### config.mk
export PLATFORM = asap7
export DESIGN_NAME = buf_cache_ctrl
export DESIGN_NICKNAME = d
export VERILOG_FILES = /design/src/rtl/buf_cache_ctrl.sv
export SDC_FILE = /design/constraint.sdc
export NUM_CORES = 1
export LEC_CHECK = 0
export ABC_AREA = 1
export BUFFER_PORTS_ARGS = -buffer_cell BUFx2_ASAP7_75t_R
export CORE_MARGIN = 1
export CORE_UTILIZATION = 42
export CORNER = TC
export CTS_CLUSTER_SIZE = 24
export DETAILED_ROUTE_END_ITERATION = 16
export PLACE_DENSITY = 0.71
export SLEW_MARGIN = 20
export SYNTH_ARGS = -nofsm -noshare
export SYNTH_HDL_FRONTEND = slang
export SYNTH_SLANG_ARGS = --single-unit
### constraint.sdc
# times in ps, capacitances in fF
create_clock -name clk -period 370 [get_ports clk]
set_input_delay 18.5 -clock clk [delete_from_list [all_inputs] [get_ports clk]]
set_output_delay 18.5 -clock clk [all_outputs]
set_load 2 [all_outputs]
### src/rtl/buf_cache_ctrl.sv
// Requester-side controller for a 4-entry buffer pool.
// It compares each lookup tag against four tag registers. A hit reports the
// buffer and sends an LFU reference. A miss fills the lowest free buffer, or
// the LFU victim when the pool is full, and then responds.
//
// state    | meaning
// ---------+------------------------------------------------------------
// IDLE     | ready for a lookup; inv_all clears the pool here
// LOOKUP   | latched tag compared against valid entries
// LFU_REQ  | one-cycle replacement request to the LFU finder
// LFU_WAIT | LFU victim captured as the fill destination
// FILL     | fill handshake with the backing store
// RESP     | response held until the consumer accepts it
module buf_cache_ctrl #(
  parameter int TAG_W = 8,
  parameter int LEN   = 2,
  parameter int CNT_W = 16
) (
  input  logic             clk,
  input  logic             rst,
  input  logic             req_vld,
  input  logic [TAG_W-1:0] req_tag,
  output logic             req_rdy,
  input  logic             inv_all,
  output logic             rsp_vld,
  input  logic             rsp_rdy,
  output logic             rsp_hit,
  output logic [LEN-1:0]   rsp_buf,
  output logic             lfu_req,
  input  logic [LEN-1:0]   lfu_victim,
  output logic [LEN-1:0]   lfu_ref,
  output logic             lfu_ref_vld,
  output logic             fill_req,
  output logic [TAG_W-1:0] fill_tag,
  output logic [LEN-1:0]   fill_buf,
  input  logic             fill_ack,
  output logic [CNT_W-1:0] hit_cnt,
  output logic [CNT_W-1:0] miss_cnt
);

  typedef enum logic [2:0] {IDLE, LOOKUP, LFU_REQ, LFU_WAIT, FILL, RESP} state_t;

  state_t           state;
  logic [TAG_W-1:0] tag_q;
  logic [TAG_W-1:0] tag_mem [4];
  logic [3:0]       valid;
  logic             hit;
  logic [LEN-1:0]   hit_idx;
  logic             free;
  logic [LEN-1:0]   free_idx;

  // Handshake and strobe outputs decode directly from the state.
  assign req_rdy  = (state == IDLE) & ~inv_all;
  assign rsp_vld  = (state == RESP);
  assign lfu_req  = (state == LFU_REQ);
  assign fill_req = (state == FILL);

  // Tag match and lowest free entry; scanning downward makes index 0 win.
  always_comb begin
    hit      = 1'b0;
    hit_idx  = '0;
    free     = 1'b0;
    free_idx = '0;
    for (int i = 3; i >= 0; i--) begin
      if (valid[i] && (tag_mem[i] == tag_q)) begin
        hit     = 1'b1;
        hit_idx = LEN'(i);
      end
      if (!valid[i]) begin
        free     = 1'b1;
        free_idx = LEN'(i);
      end
    end
  end

  // Tag storage is written only when a fill completes and needs no reset.
  always_ff @(posedge clk) begin
    if (!rst && (state == FILL) && fill_ack)
      tag_mem[fill_buf] <= fill_tag;
  end

  // Main controller FSM with registered response, fill, LFU and counter outputs.
  always_ff @(posedge clk) begin
    if (rst) begin
      state       <= IDLE;
      valid       <= '0;
      tag_q       <= '0;
      rsp_hit     <= 1'b0;
      rsp_buf     <= '0;
      lfu_ref     <= '0;
      lfu_ref_vld <= 1'b0;
      fill_tag    <= '0;
      fill_buf    <= '0;
      hit_cnt     <= '0;
      miss_cnt    <= '0;
    end else begin
      lfu_ref_vld <= 1'b0;
      case (state)
        IDLE: begin
          if (inv_all) begin
            valid <= '0;
          end else if (req_vld) begin
            tag_q <= req_tag;
            state <= LOOKUP;
          end
        end
        LOOKUP: begin
          if (hit) begin
            rsp_hit     <= 1'b1;
            rsp_buf     <= hit_idx;
            lfu_ref     <= hit_idx;
            lfu_ref_vld <= 1'b1;
            state       <= RESP;
          end else begin
            fill_tag <= tag_q;
            if (free) begin
              fill_buf <= free_idx;
              state    <= FILL;
            end else begin
              state <= LFU_REQ;
            end
          end
        end
        LFU_REQ: state <= LFU_WAIT;
        LFU_WAIT: begin
          fill_buf <= lfu_victim;
          state    <= FILL;
        end
        FILL: begin
          if (fill_ack) begin
            valid[fill_buf] <= 1'b1;
            rsp_hit         <= 1'b0;
            rsp_buf         <= fill_buf;
            state           <= RESP;
          end
        end
        RESP: begin
          if (rsp_rdy) begin
            state <= IDLE;
            if (rsp_hit) begin
              if (hit_cnt != '1) hit_cnt <= hit_cnt + 1'b1;
            end else begin
              if (miss_cnt != '1) miss_cnt <= miss_cnt + 1'b1;
            end
          end
        end
        default: state <= IDLE;
      endcase
    end
  end

endmodule

**Yosys cells after proc, flatten, opt, wreduce, memory -nomap -nowiden**

Memory sizes are Yosys's and may differ from the RTL's.
Index checks and enable logic that the tools add are counted.

- Flip-flop bits (word level): 63
- Memory bits (writable): 32
- Output and inout bits: 52
- Input port bits: 16
- Logic and storage cells: 103
- Memories: 1

- Bitwise logic cells: 6
- Order comparisons: 2
- Mux-type cells: 40
- Add/sub/neg operators: 2
- Equality and inequality tests: 19
- Reductions and logical operators: 22

Memories:

| memory | words | width | rd ports | clocked after Yosys merged registers in | wr ports | line | RTL |
|---|---|---|---|---|---|---|---|
| tag_mem | 4 | 8 | 4 | 0 | 1 | 45 | `logic [TAG_W-1:0] tag_mem [4];` |

Operators with widths:

| kind | count |
|---|---|
| $add A16 B1 Y16 const B | 2 |
| $eq A8 B8 Y1 | 4 |
| $ne A16 B16 Y1 const B | 2 |
| $mux W2 | 12 |
| $mux W3 | 6 |
| $pmux W3 S6 | 1 |
| $mux W1 | 14 |
| $ne A2 B2 Y1 const B | 6 |
| $reduce_and A3 Y1 | 4 |
| $reduce_and A4 Y1 | 3 |
| $mux W4 | 2 |
| $pmux W2 S2 | 2 |
| $pmux W4 S2 | 1 |
| $logic_and A1 B1 Y1 | 7 |
| $eq A3 B2 Y1 const B | 2 |
| $eq A3 B3 Y1 const B | 2 |
| $reduce_bool A2 Y1 | 3 |
| $ne A2 B1 Y1 const B | 2 |
| $not A1 Y1 | 4 |
| $or A4 B4 Y4 | 1 |
| $reduce_and A2 Y1 | 2 |
| $eq A3 B1 Y1 const B | 1 |
| $logic_not A3 Y1 | 1 |
| $lt A2 B3 Y1 const B | 1 |
| 6 further kinds | 6 |

**Logic depth before layout (Yosys ltp)**

Gate-level depths: netlist of the first run.

- Depth in word-level cells: 8
- Gate-level depth with buffers: 12
- Gate-level depth less buffers: 12

**Worst setup path before layout of the first run**

Ideal clock, no wire load.

- Kind: register to register
- From: register miss_cnt[0]
- To: register miss_cnt[14]
- Arrival: 299.0 ps
- Clock period less this slack: 320.4 ps
- Stages on the path, launching flop included: 11
- Data required time: 348.6 ps
- Setup time: 21.4 ps
- Setup slack: 49.6 ps
- Path buffers: 1
- Cells stage by stage: DFFHQNx1 NOR2x1 AND3x2 NAND2x2 NOR3x2 NAND2x2 NOR2x1 AOI21x1 BUFx6f OAI21x1 AOI21x1

- Cells in the longest elaborated chain, start to end: 2
- Elaborated cells between the ends (all ways): 3
- Classes of those cells: add/sub (1); eq/ne (1); reduce/logical (1)

Ends and longest elaborated chain:

| what | line | RTL |
|---|---|---|
| start, declared | 38 | `output logic [CNT_W-1:0] miss_cnt` |
| start signal, assigned | 143 | `if (miss_cnt != '1) miss_cnt <= miss_cnt + 1'b1;` |
| parallel branches: the longest is 2 deep, another holds $add A16 B1 Y16 | -- |  |

Parallel ways; which one is timed is not known.
A chain may end at the register's enable or synchronous reset.

**Final worst setup path of the first run**

- From: register hit_cnt[0]
- To: register hit_cnt[1]

- Cells in the longest elaborated chain, start to end: 2
- Elaborated cells between the ends (all ways): 3
- Classes of those cells: add/sub (1); eq/ne (1); reduce/logical (1)

Ends and longest elaborated chain:

| what | line | RTL |
|---|---|---|
| start, declared | 37 | `output logic [CNT_W-1:0] hit_cnt,` |
| start signal, assigned | 141 | `if (hit_cnt != '1) hit_cnt <= hit_cnt + 1'b1;` |
| parallel branches: the longest is 2 deep, another holds $add A16 B1 Y16 | -- |  |

Parallel ways; which one is timed is not known.

==> flow_metrics.env, run 1 <==
export IMPL_path_class="reg -> reg"
export IMPL_portBuffers=67
export IMPL_syn_num_nets=636
export IMPL_status="complete, no violations"
export IMPL_leakagePower_nw=79.00
export IMPL_powerDensity_mw_per_mm2=9203
export IMPL_grt_pass1_vias=4974
export IMPL_ant_nets=0
export IMPL_netSwitchingFraction=0.3242
export IMPL_clk_path_buf_depth=2
export IMPL_rsz0062_at_grt="false"
export IMPL_crit_chain="NOR2x2 > AND3x4 > AND4x1 > NAND2x1 > NOR2x1 > AOI21x1 > INVx1 > NAND2x1 > AOI21x1"
export IMPL_maxCapViolCount=0
export IMPL_cp_slowest_cell="DFFHQNx1"
export IMPL_die_area_um2=239.4
export IMPL_arrival_ps=405
export IMPL_core_area_um2=177.9
export IMPL_clkLatencyLatePin_ps=68
export IMPL_post_drt_wl_per_cell_um=1.839
export IMPL_nFillCells=915
export IMPL_intPower_mw=0.5332
export IMPL_layout_nets=715
export IMPL_multi_input_area_um2=42.31
export IMPL_grt_pass1_wl_mm=2.421
export IMPL_syn_mean_instance_area_um2=0.1230
export IMPL_cts_tree="built"
export IMPL_yosys_area_share_simple=0.2865
export IMPL_synthAdderAreaFrac=0
export IMPL_post_route_min_period_ps=352.6
export IMPL_synthCells=620
export IMPL_antenna_cells=0
export IMPL_ios=68
export IMPL_hold_class="in -> reg"
export IMPL_cp_start_kind="flip-flop"
export IMPL_ys_warn_count=1
export IMPL_synth_comb_area_leader="simple AND/OR/NAND/NOR gates"
export IMPL_clock_sink_count=95
export IMPL_syn2layout_area_growth_pct=12.47
export IMPL_firstDrtPassIters=2
export IMPL_cp_max_fo=11
export IMPL_register_area_um2=27.70
export IMPL_layout_setup_ws_ps=17.45
export IMPL_synth_cell_type_count=33
export IMPL_fp_row_count=49
export IMPL_start_util=0.4286
export IMPL_cts_made_buffers=9
export IMPL_placed_area_um2=82.86
export IMPL_drc=0
export IMPL_die_w_um=15.47
export IMPL_post_route_period_util=0.9528
export IMPL_dr_total_vias=5181
export IMPL_dp_hpwl_mm=1.137
export IMPL_clockPowerShare=0.235
export IMPL_fin_skew_ps=5.517
export IMPL_gr_usage_all_layers=0.07756
export IMPL_drive_gt1_frac=0.3139
export IMPL_grt_overflow_total=0
export IMPL_cts_clk_slew_worst_paths_ps=29
export IMPL_power_frac_comb=0.272
export IMPL_drt_wl_total_mm=1.475
export IMPL_fin_util=0.4820
export IMPL_syn_cell_area_um2=76.24
export IMPL_yosysSeqAreaShare=0.3634
export IMPL_cp_num_buf_inv=1
export IMPL_gp_congestion=0.5636
export IMPL_dr_first_iter_drc_count=93
export IMPL_finalInstanceArea_um2=85.75
export IMPL_critPathMaxStageDelay_ps=76
export IMPL_fp_dieH_um=15.47
export IMPL_h_tree_depth=3
export IMPL_setup_violations_final=0
export IMPL_ir_drop_mv=3.390
export IMPL_worst_pin_slew_ps=152.9
export IMPL_vias_per_cell=6.460
export IMPL_post_place_ws_ps=25.06
export IMPL_slew_viol_final=0
export IMPL_relSlewSlack=0.5221
export IMPL_clock_fmax_mhz=2836
export IMPL_tns_ps=0
export IMPL_synth_compound_area_frac=0.2033
export IMPL_cp_required_ps=422
export IMPL_synth_seq_cells=95
export IMPL_crit_family="simple AND/OR/NAND/NOR gates"
export IMPL_synth_xor_area_frac=0.06521
export IMPL_cts_root_buf="BUFx4"
export IMPL_seq_power_share=0.494
export IMPL_p_sw_mw=0.2558
export IMPL_hold_viol_final=0
export IMPL_grt_max_degree=24
export IMPL_endpoint_kind="flip-flop"
==> what timing repair did <==
item	in CTS	in global routing
hold buffers	13	2
setup endpoints to repair	0	0
setup buffers	0	0
hold endpoints to repair	16	2
resized for setup	0	0
==> area by class of cell <==
cell class              instances  area share
clock buffers                  11     0.01547
flip-flops and latches         95      0.3231
multi-input cells             409      0.4935
well taps                      98     0.03333
repair buffers                 92     0.07992
inverters                      92     0.04931
clock inverters                 5    0.005441
==> path summary, 6_finish.rpt <==
kind	from	endpoint	slack (ps)	cells past startpoint
hold / removal	req_tag[7]	tag_q[7]	4	4
setup reg to reg	hit_cnt[0]	hit_cnt[1]	17	9
setup / recovery	hit_cnt[0]	hit_cnt[1]	17	9
hold reg to reg	fill_tag[1]	fill_tag[1]	52	1
==> metal layers <==
metal,share of wire,routed length [µm],vias up,global-route usage
M4,0.077,114,40,0.02299
M2,0.40,588,2785,0.1749
M3,0.50,732,244,0.1579
M1,-,-,2112,-
M5,0.027,40,0,0.02050
M6,0,0,0,0
M7,0,0,-,0
==> registers in the layout, summed over array words and instances (netlist names) <==
name,cells
tag_mem,32
hit_cnt,16
miss_cnt,16
fill_tag,8
tag_q,8
valid,4
state,3
fill_buf,2
lfu_ref,2
rsp_buf,2
lfu_ref_vld,1
rsp_hit,1
==> logic make-up after synthesis <==
| kind of cell | after synthesis |
|---|---|
| AO/OA/AOI/OAI | 145 |
| XOR/XNOR | 31 |
| buffers and inverters | 116 |
| flip-flops | 95 |
| AND/OR/NAND/NOR | 233 |
==> metrics by stage <==
stage	power [mW]	hold slack, ps	cells
2_1_floorplan	0.5812	42.32	620
3_3_place_gp	0.6126	52.39	771
3_5_place_dp	0.6155	53.15	771
4_1_cts	0.7930	0.4872	800
5_1_grt	0.8152	0.3190	802
6_report	0.7891	3.609	802
==> cells in the mapped netlist <==
library cell,n,area [µm²]
NAND2x2,2,0.2916
AND4x1,1,0.1021
NOR2x1,73,6.386
AOI211x1,2,0.3499
XOR2x2,26,4.170
AO21x1,38,3.324
BUFx4f,1,0.1166
OAI22x1,3,0.4374
BUFx6f,1,0.1458
AND3x2,1,0.1021
OA21x2,37,3.776
INVx2,12,0.6998
INVx3,1,0.07290
OR4x1,5,0.5103
DFFHQNx1,95,27.70
AOI21x1,47,5.482
NOR3x2,1,0.2916
AND2x2,19,1.662
BUFx3,9,0.7873
NAND2x1,88,7.698
NOR2x2,2,0.2916
OR3x1,9,0.7873
OA211x2,4,0.4666
OAI21x1,13,1.516
NAND3x1,5,0.8019
XNOR2x2,5,0.8019
AOI22x1,1,0.1458
INVx1,79,3.455
OR2x2,2,0.1750
AND3x1,18,1.575
AND3x4,1,0.2041
NOR3x1,6,0.9623
BUFx2,13,0.9477
==> cells in the final DEF, fill, tap and decap left out, types with 3 or more instances in the layout <==
cell type / synthesis / layout
INVx2: 12 / 12
OAI21x1: 13 / 13
AND3x1: 18 / 18
OR4x1: 5 / 5
AO21x1: 38 / 38
XNOR2x2: 5 / 5
AND2x2: 19 / 19
INVx3: 1 / 3
BUFx3: 9 / 10
OA21x2: 37 / 37
BUFx2: 13 / 82
BUFx4: 0 / 9
XOR2x2: 26 / 26
NOR3x1: 6 / 6
NAND2x1: 88 / 88
OR3x1: 9 / 9
INVx1: 79 / 79
DFFHQNx1: 95 / 95
NAND3x1: 5 / 5
AOI21x1: 47 / 47
NOR2x1: 73 / 73
OA211x2: 4 / 4
OAI22x1: 3 / 3
==> worst min-delay path: stages <==
cell    delay [ps]
BUFx2           15
BUFx2           17
AO21x1          19
AND2x2          18
==> power by group through the flow <==
stage | registers [mW] | logic [mW] | clock network (mW)
4_1_cts | 0.390 | 0.215 | 0.188
5_1_grt | 0.392 | 0.225 | 0.198
3_3_place_gp | 0.403 | 0.210 | 0
3_5_place_dp | 0.403 | 0.212 | 0
2_1_floorplan | 0.399 | 0.182 | 0
6_report | 0.389 | 0.214 | 0.185
Note: power is estimated with default switching activity, not from simulation.
==> run 2: changes to the inputs <==
--- a/config.mk
+++ b/config.mk
@@ -6,13 +6,14 @@
 export NUM_CORES = 1
 export LEC_CHECK = 0
 export ABC_AREA = 1
-export BUFFER_PORTS_ARGS = -buffer_cell BUFx2_ASAP7_75t_R
+export CORE_ASPECT_RATIO = 1.25
 export CORE_MARGIN = 1
 export CORE_UTILIZATION = 42
 export CORNER = TC
 export CTS_CLUSTER_SIZE = 24
 export DETAILED_ROUTE_END_ITERATION = 16
-export PLACE_DENSITY = 0.71
+export DONT_BUFFER_PORTS = 1
+export PLACE_DENSITY = 0.68
 export SLEW_MARGIN = 20
 export SYNTH_ARGS = -nofsm -noshare
 export SYNTH_HDL_FRONTEND = slang
==> run 2 against run 1 <==
Worst hold slack improved by 2.6 ps. Sequential share of layout area up 0.90 points. First-iteration DRC count down 22%. Largest power group unchanged. Sequential cell count unchanged. Register-to-register slack better by 2 ps.
==> flow_metrics.env, run 2 (synthesis gave the netlist of run 1 again) <==
export IMPL_status="complete, no violations"
export IMPL_cp_max_fo=10
export IMPL_post_drt_wl_per_cell_um=1.883
export IMPL_powerDensity_mw_per_mm2=9945
export IMPL_worst_pin_slew_ps=223.4
export IMPL_layout_nets=667
export IMPL_die_w_um=14.05
export IMPL_cts_setup_buffers=0
export IMPL_critPathMaxStageDelay_ps=70
export IMPL_clock_fmax_mhz=2849
export IMPL_p_total_mw=0.8296
export IMPL_layout_setup_ws_ps=18.99
export IMPL_fp_dieH_um=17.06
export IMPL_cp_num_buf_inv=3
export IMPL_tns_ps=0
export IMPL_path_class="reg -> reg"
export IMPL_dp_hpwl_mm=1.084
export IMPL_antenna_cells=0
export IMPL_ant_nets=0
export IMPL_syn2layout_area_growth_pct=9.409
export IMPL_cts_clk_slew_worst_paths_ps=33
export IMPL_post_route_period_util=0.9487
export IMPL_fin_skew_ps=6.021
export IMPL_timing_hold_ws_ps=6.234
export IMPL_fin_util=0.4686
export IMPL_clkLatencyLatePin_ps=69
export IMPL_placed_area_um2=78.24
export IMPL_grt_overflow_total=0
export IMPL_finalInstanceArea_um2=83.41
export IMPL_start_util=0.4283
export IMPL_grt_busiest_layer="M3"
export IMPL_grtUsagem3=0.1690
export IMPL_arrival_ps=402
export IMPL_grt_pass1_vias=4647
export IMPL_largest_register="tag_mem"
export IMPL_h_tree_depth=3
export IMPL_setup_violations_final=0
export IMPL_drive_gt1_frac=0.2637
export IMPL_ir_drop_mv=2.582
export IMPL_nFillCells=903
export IMPL_leakagePower_nw=74.27
export IMPL_vias_per_cell=6.427
export IMPL_clock_sink_count=95
export IMPL_hold_class="in -> reg"
export IMPL_post_route_min_period_ps=351.0
export IMPL_fp_row_count=55
export IMPL_firstDrtPassIters=3
export IMPL_cp_required_ps=421
export IMPL_cts_made_buffers=9
export IMPL_cts_tree="built"
export IMPL_rsz0062_at_grt="false"
export IMPL_portBuffers=0
export IMPL_post_cts_resized=0
export IMPL_relSlewSlack=0.3019
export IMPL_cts_hold_buf=34
export IMPL_grtUsagem2=0.1468
export IMPL_grt_pass1_wl_mm=2.271
export IMPL_dp_cells=715
export IMPL_use_m4=0.03096
export IMPL_ios=68
export IMPL_largest_register_ffs=32
export IMPL_slew_viol_final=0
export IMPL_gp_congestion=0.5622
export IMPL_drt_wl_total_mm=1.442
export IMPL_cts_root_buf="BUFx4"
export IMPL_reg_top3="tag_mem: 32 flops, hit_cnt: 16 flops, miss_cnt: 16 flops"
export IMPL_layout_common_cells="DFFHQNx1, NAND2x1, INVx1, NOR2x1, AOI21x1"
export IMPL_dr_total_vias=4923
export IMPL_drc=0
export IMPL_grt_max_degree=38
export IMPL_final_cells=766
export IMPL_crit_chain="INVx1 > AND3x1 > AND3x1 > INVx2 > AOI21x1 > BUFx3 > NAND2x1 > AOI21x1"
export IMPL_hold_viol_final=0
export IMPL_clk_path_buf_depth=2
export IMPL_die_area_um2=239.7
export IMPL_cp_start_kind="flip-flop"
export IMPL_crit_family="simple AND/OR/NAND/NOR gates"
export IMPL_gr_usage_all_layers=0.07588
export IMPL_core_area_um2=178.0
export IMPL_dr_first_iter_drc_count=73
export IMPL_endpoint_kind="flip-flop"
export IMPL_post_place_ws_ps=24.82
export IMPL_cp_slowest_cell="DFFHQNx1"
export IMPL_final_common_cell="DFFHQNx1"
export IMPL_maxCapViolCount=0
==> run 2: worst register-to-register path: stages (launching register included) <==
cell	delay (ps)
DFFHQNx1	70
INVx1	32
AND3x1	50
AND3x1	50
INVx2	20
AOI21x1	49
BUFx3	39
NAND2x1	12
AOI21x1	12
==> run 2: final timing paths <==
kind                                  start           to  slack, ps  cells after the start
worst max-delay path               state[0]   hit_cnt[1]         19                      8
worst min-delay path               fill_ack     state[0]          6                      5
worst max register to register     state[0]   hit_cnt[1]         19                      8
worst min register to register  fill_tag[3]  fill_tag[3]         51                      1
==> run 2: cell type report <==
| class | count | area (µm²) | area share |
|---|---|---|---|
| sequential | 95 | 27.70 | 0.3321 |
| timing repair buffer | 44 | 3.339 | 0.04003 |
| inverter | 92 | 4.228 | 0.05069 |
| tap | 110 | 3.208 | 0.03845 |
| multi-input combinational | 409 | 42.31 | 0.5073 |
| clock buffer | 11 | 1.793 | 0.02150 |
| clock inverter | 5 | 0.8311 | 0.009963 |
==> run 2: power breakdown <==
part | total [mW] | internal, mW | leakage (nW) | switching, mW
Sequential | 0.390 | 0.358 | 20.8 | 0.0325
Clock | 0.231 | 0.108 | 3.32 | 0.123
Combinational | 0.208 | 0.0973 | 50.1 | 0.111
==> run 2: routing by layer <==
metal | vias to the layer above | wire length, µm | part of all wire
M7 | - | 0 | 0
M6 | 0 | 0 | 0
M5 | 0 | 46 | 0.032
M4 | 44 | 131 | 0.091
M3 | 205 | 750 | 0.52
M2 | 2658 | 514 | 0.36
M1 | 2016 | - | -
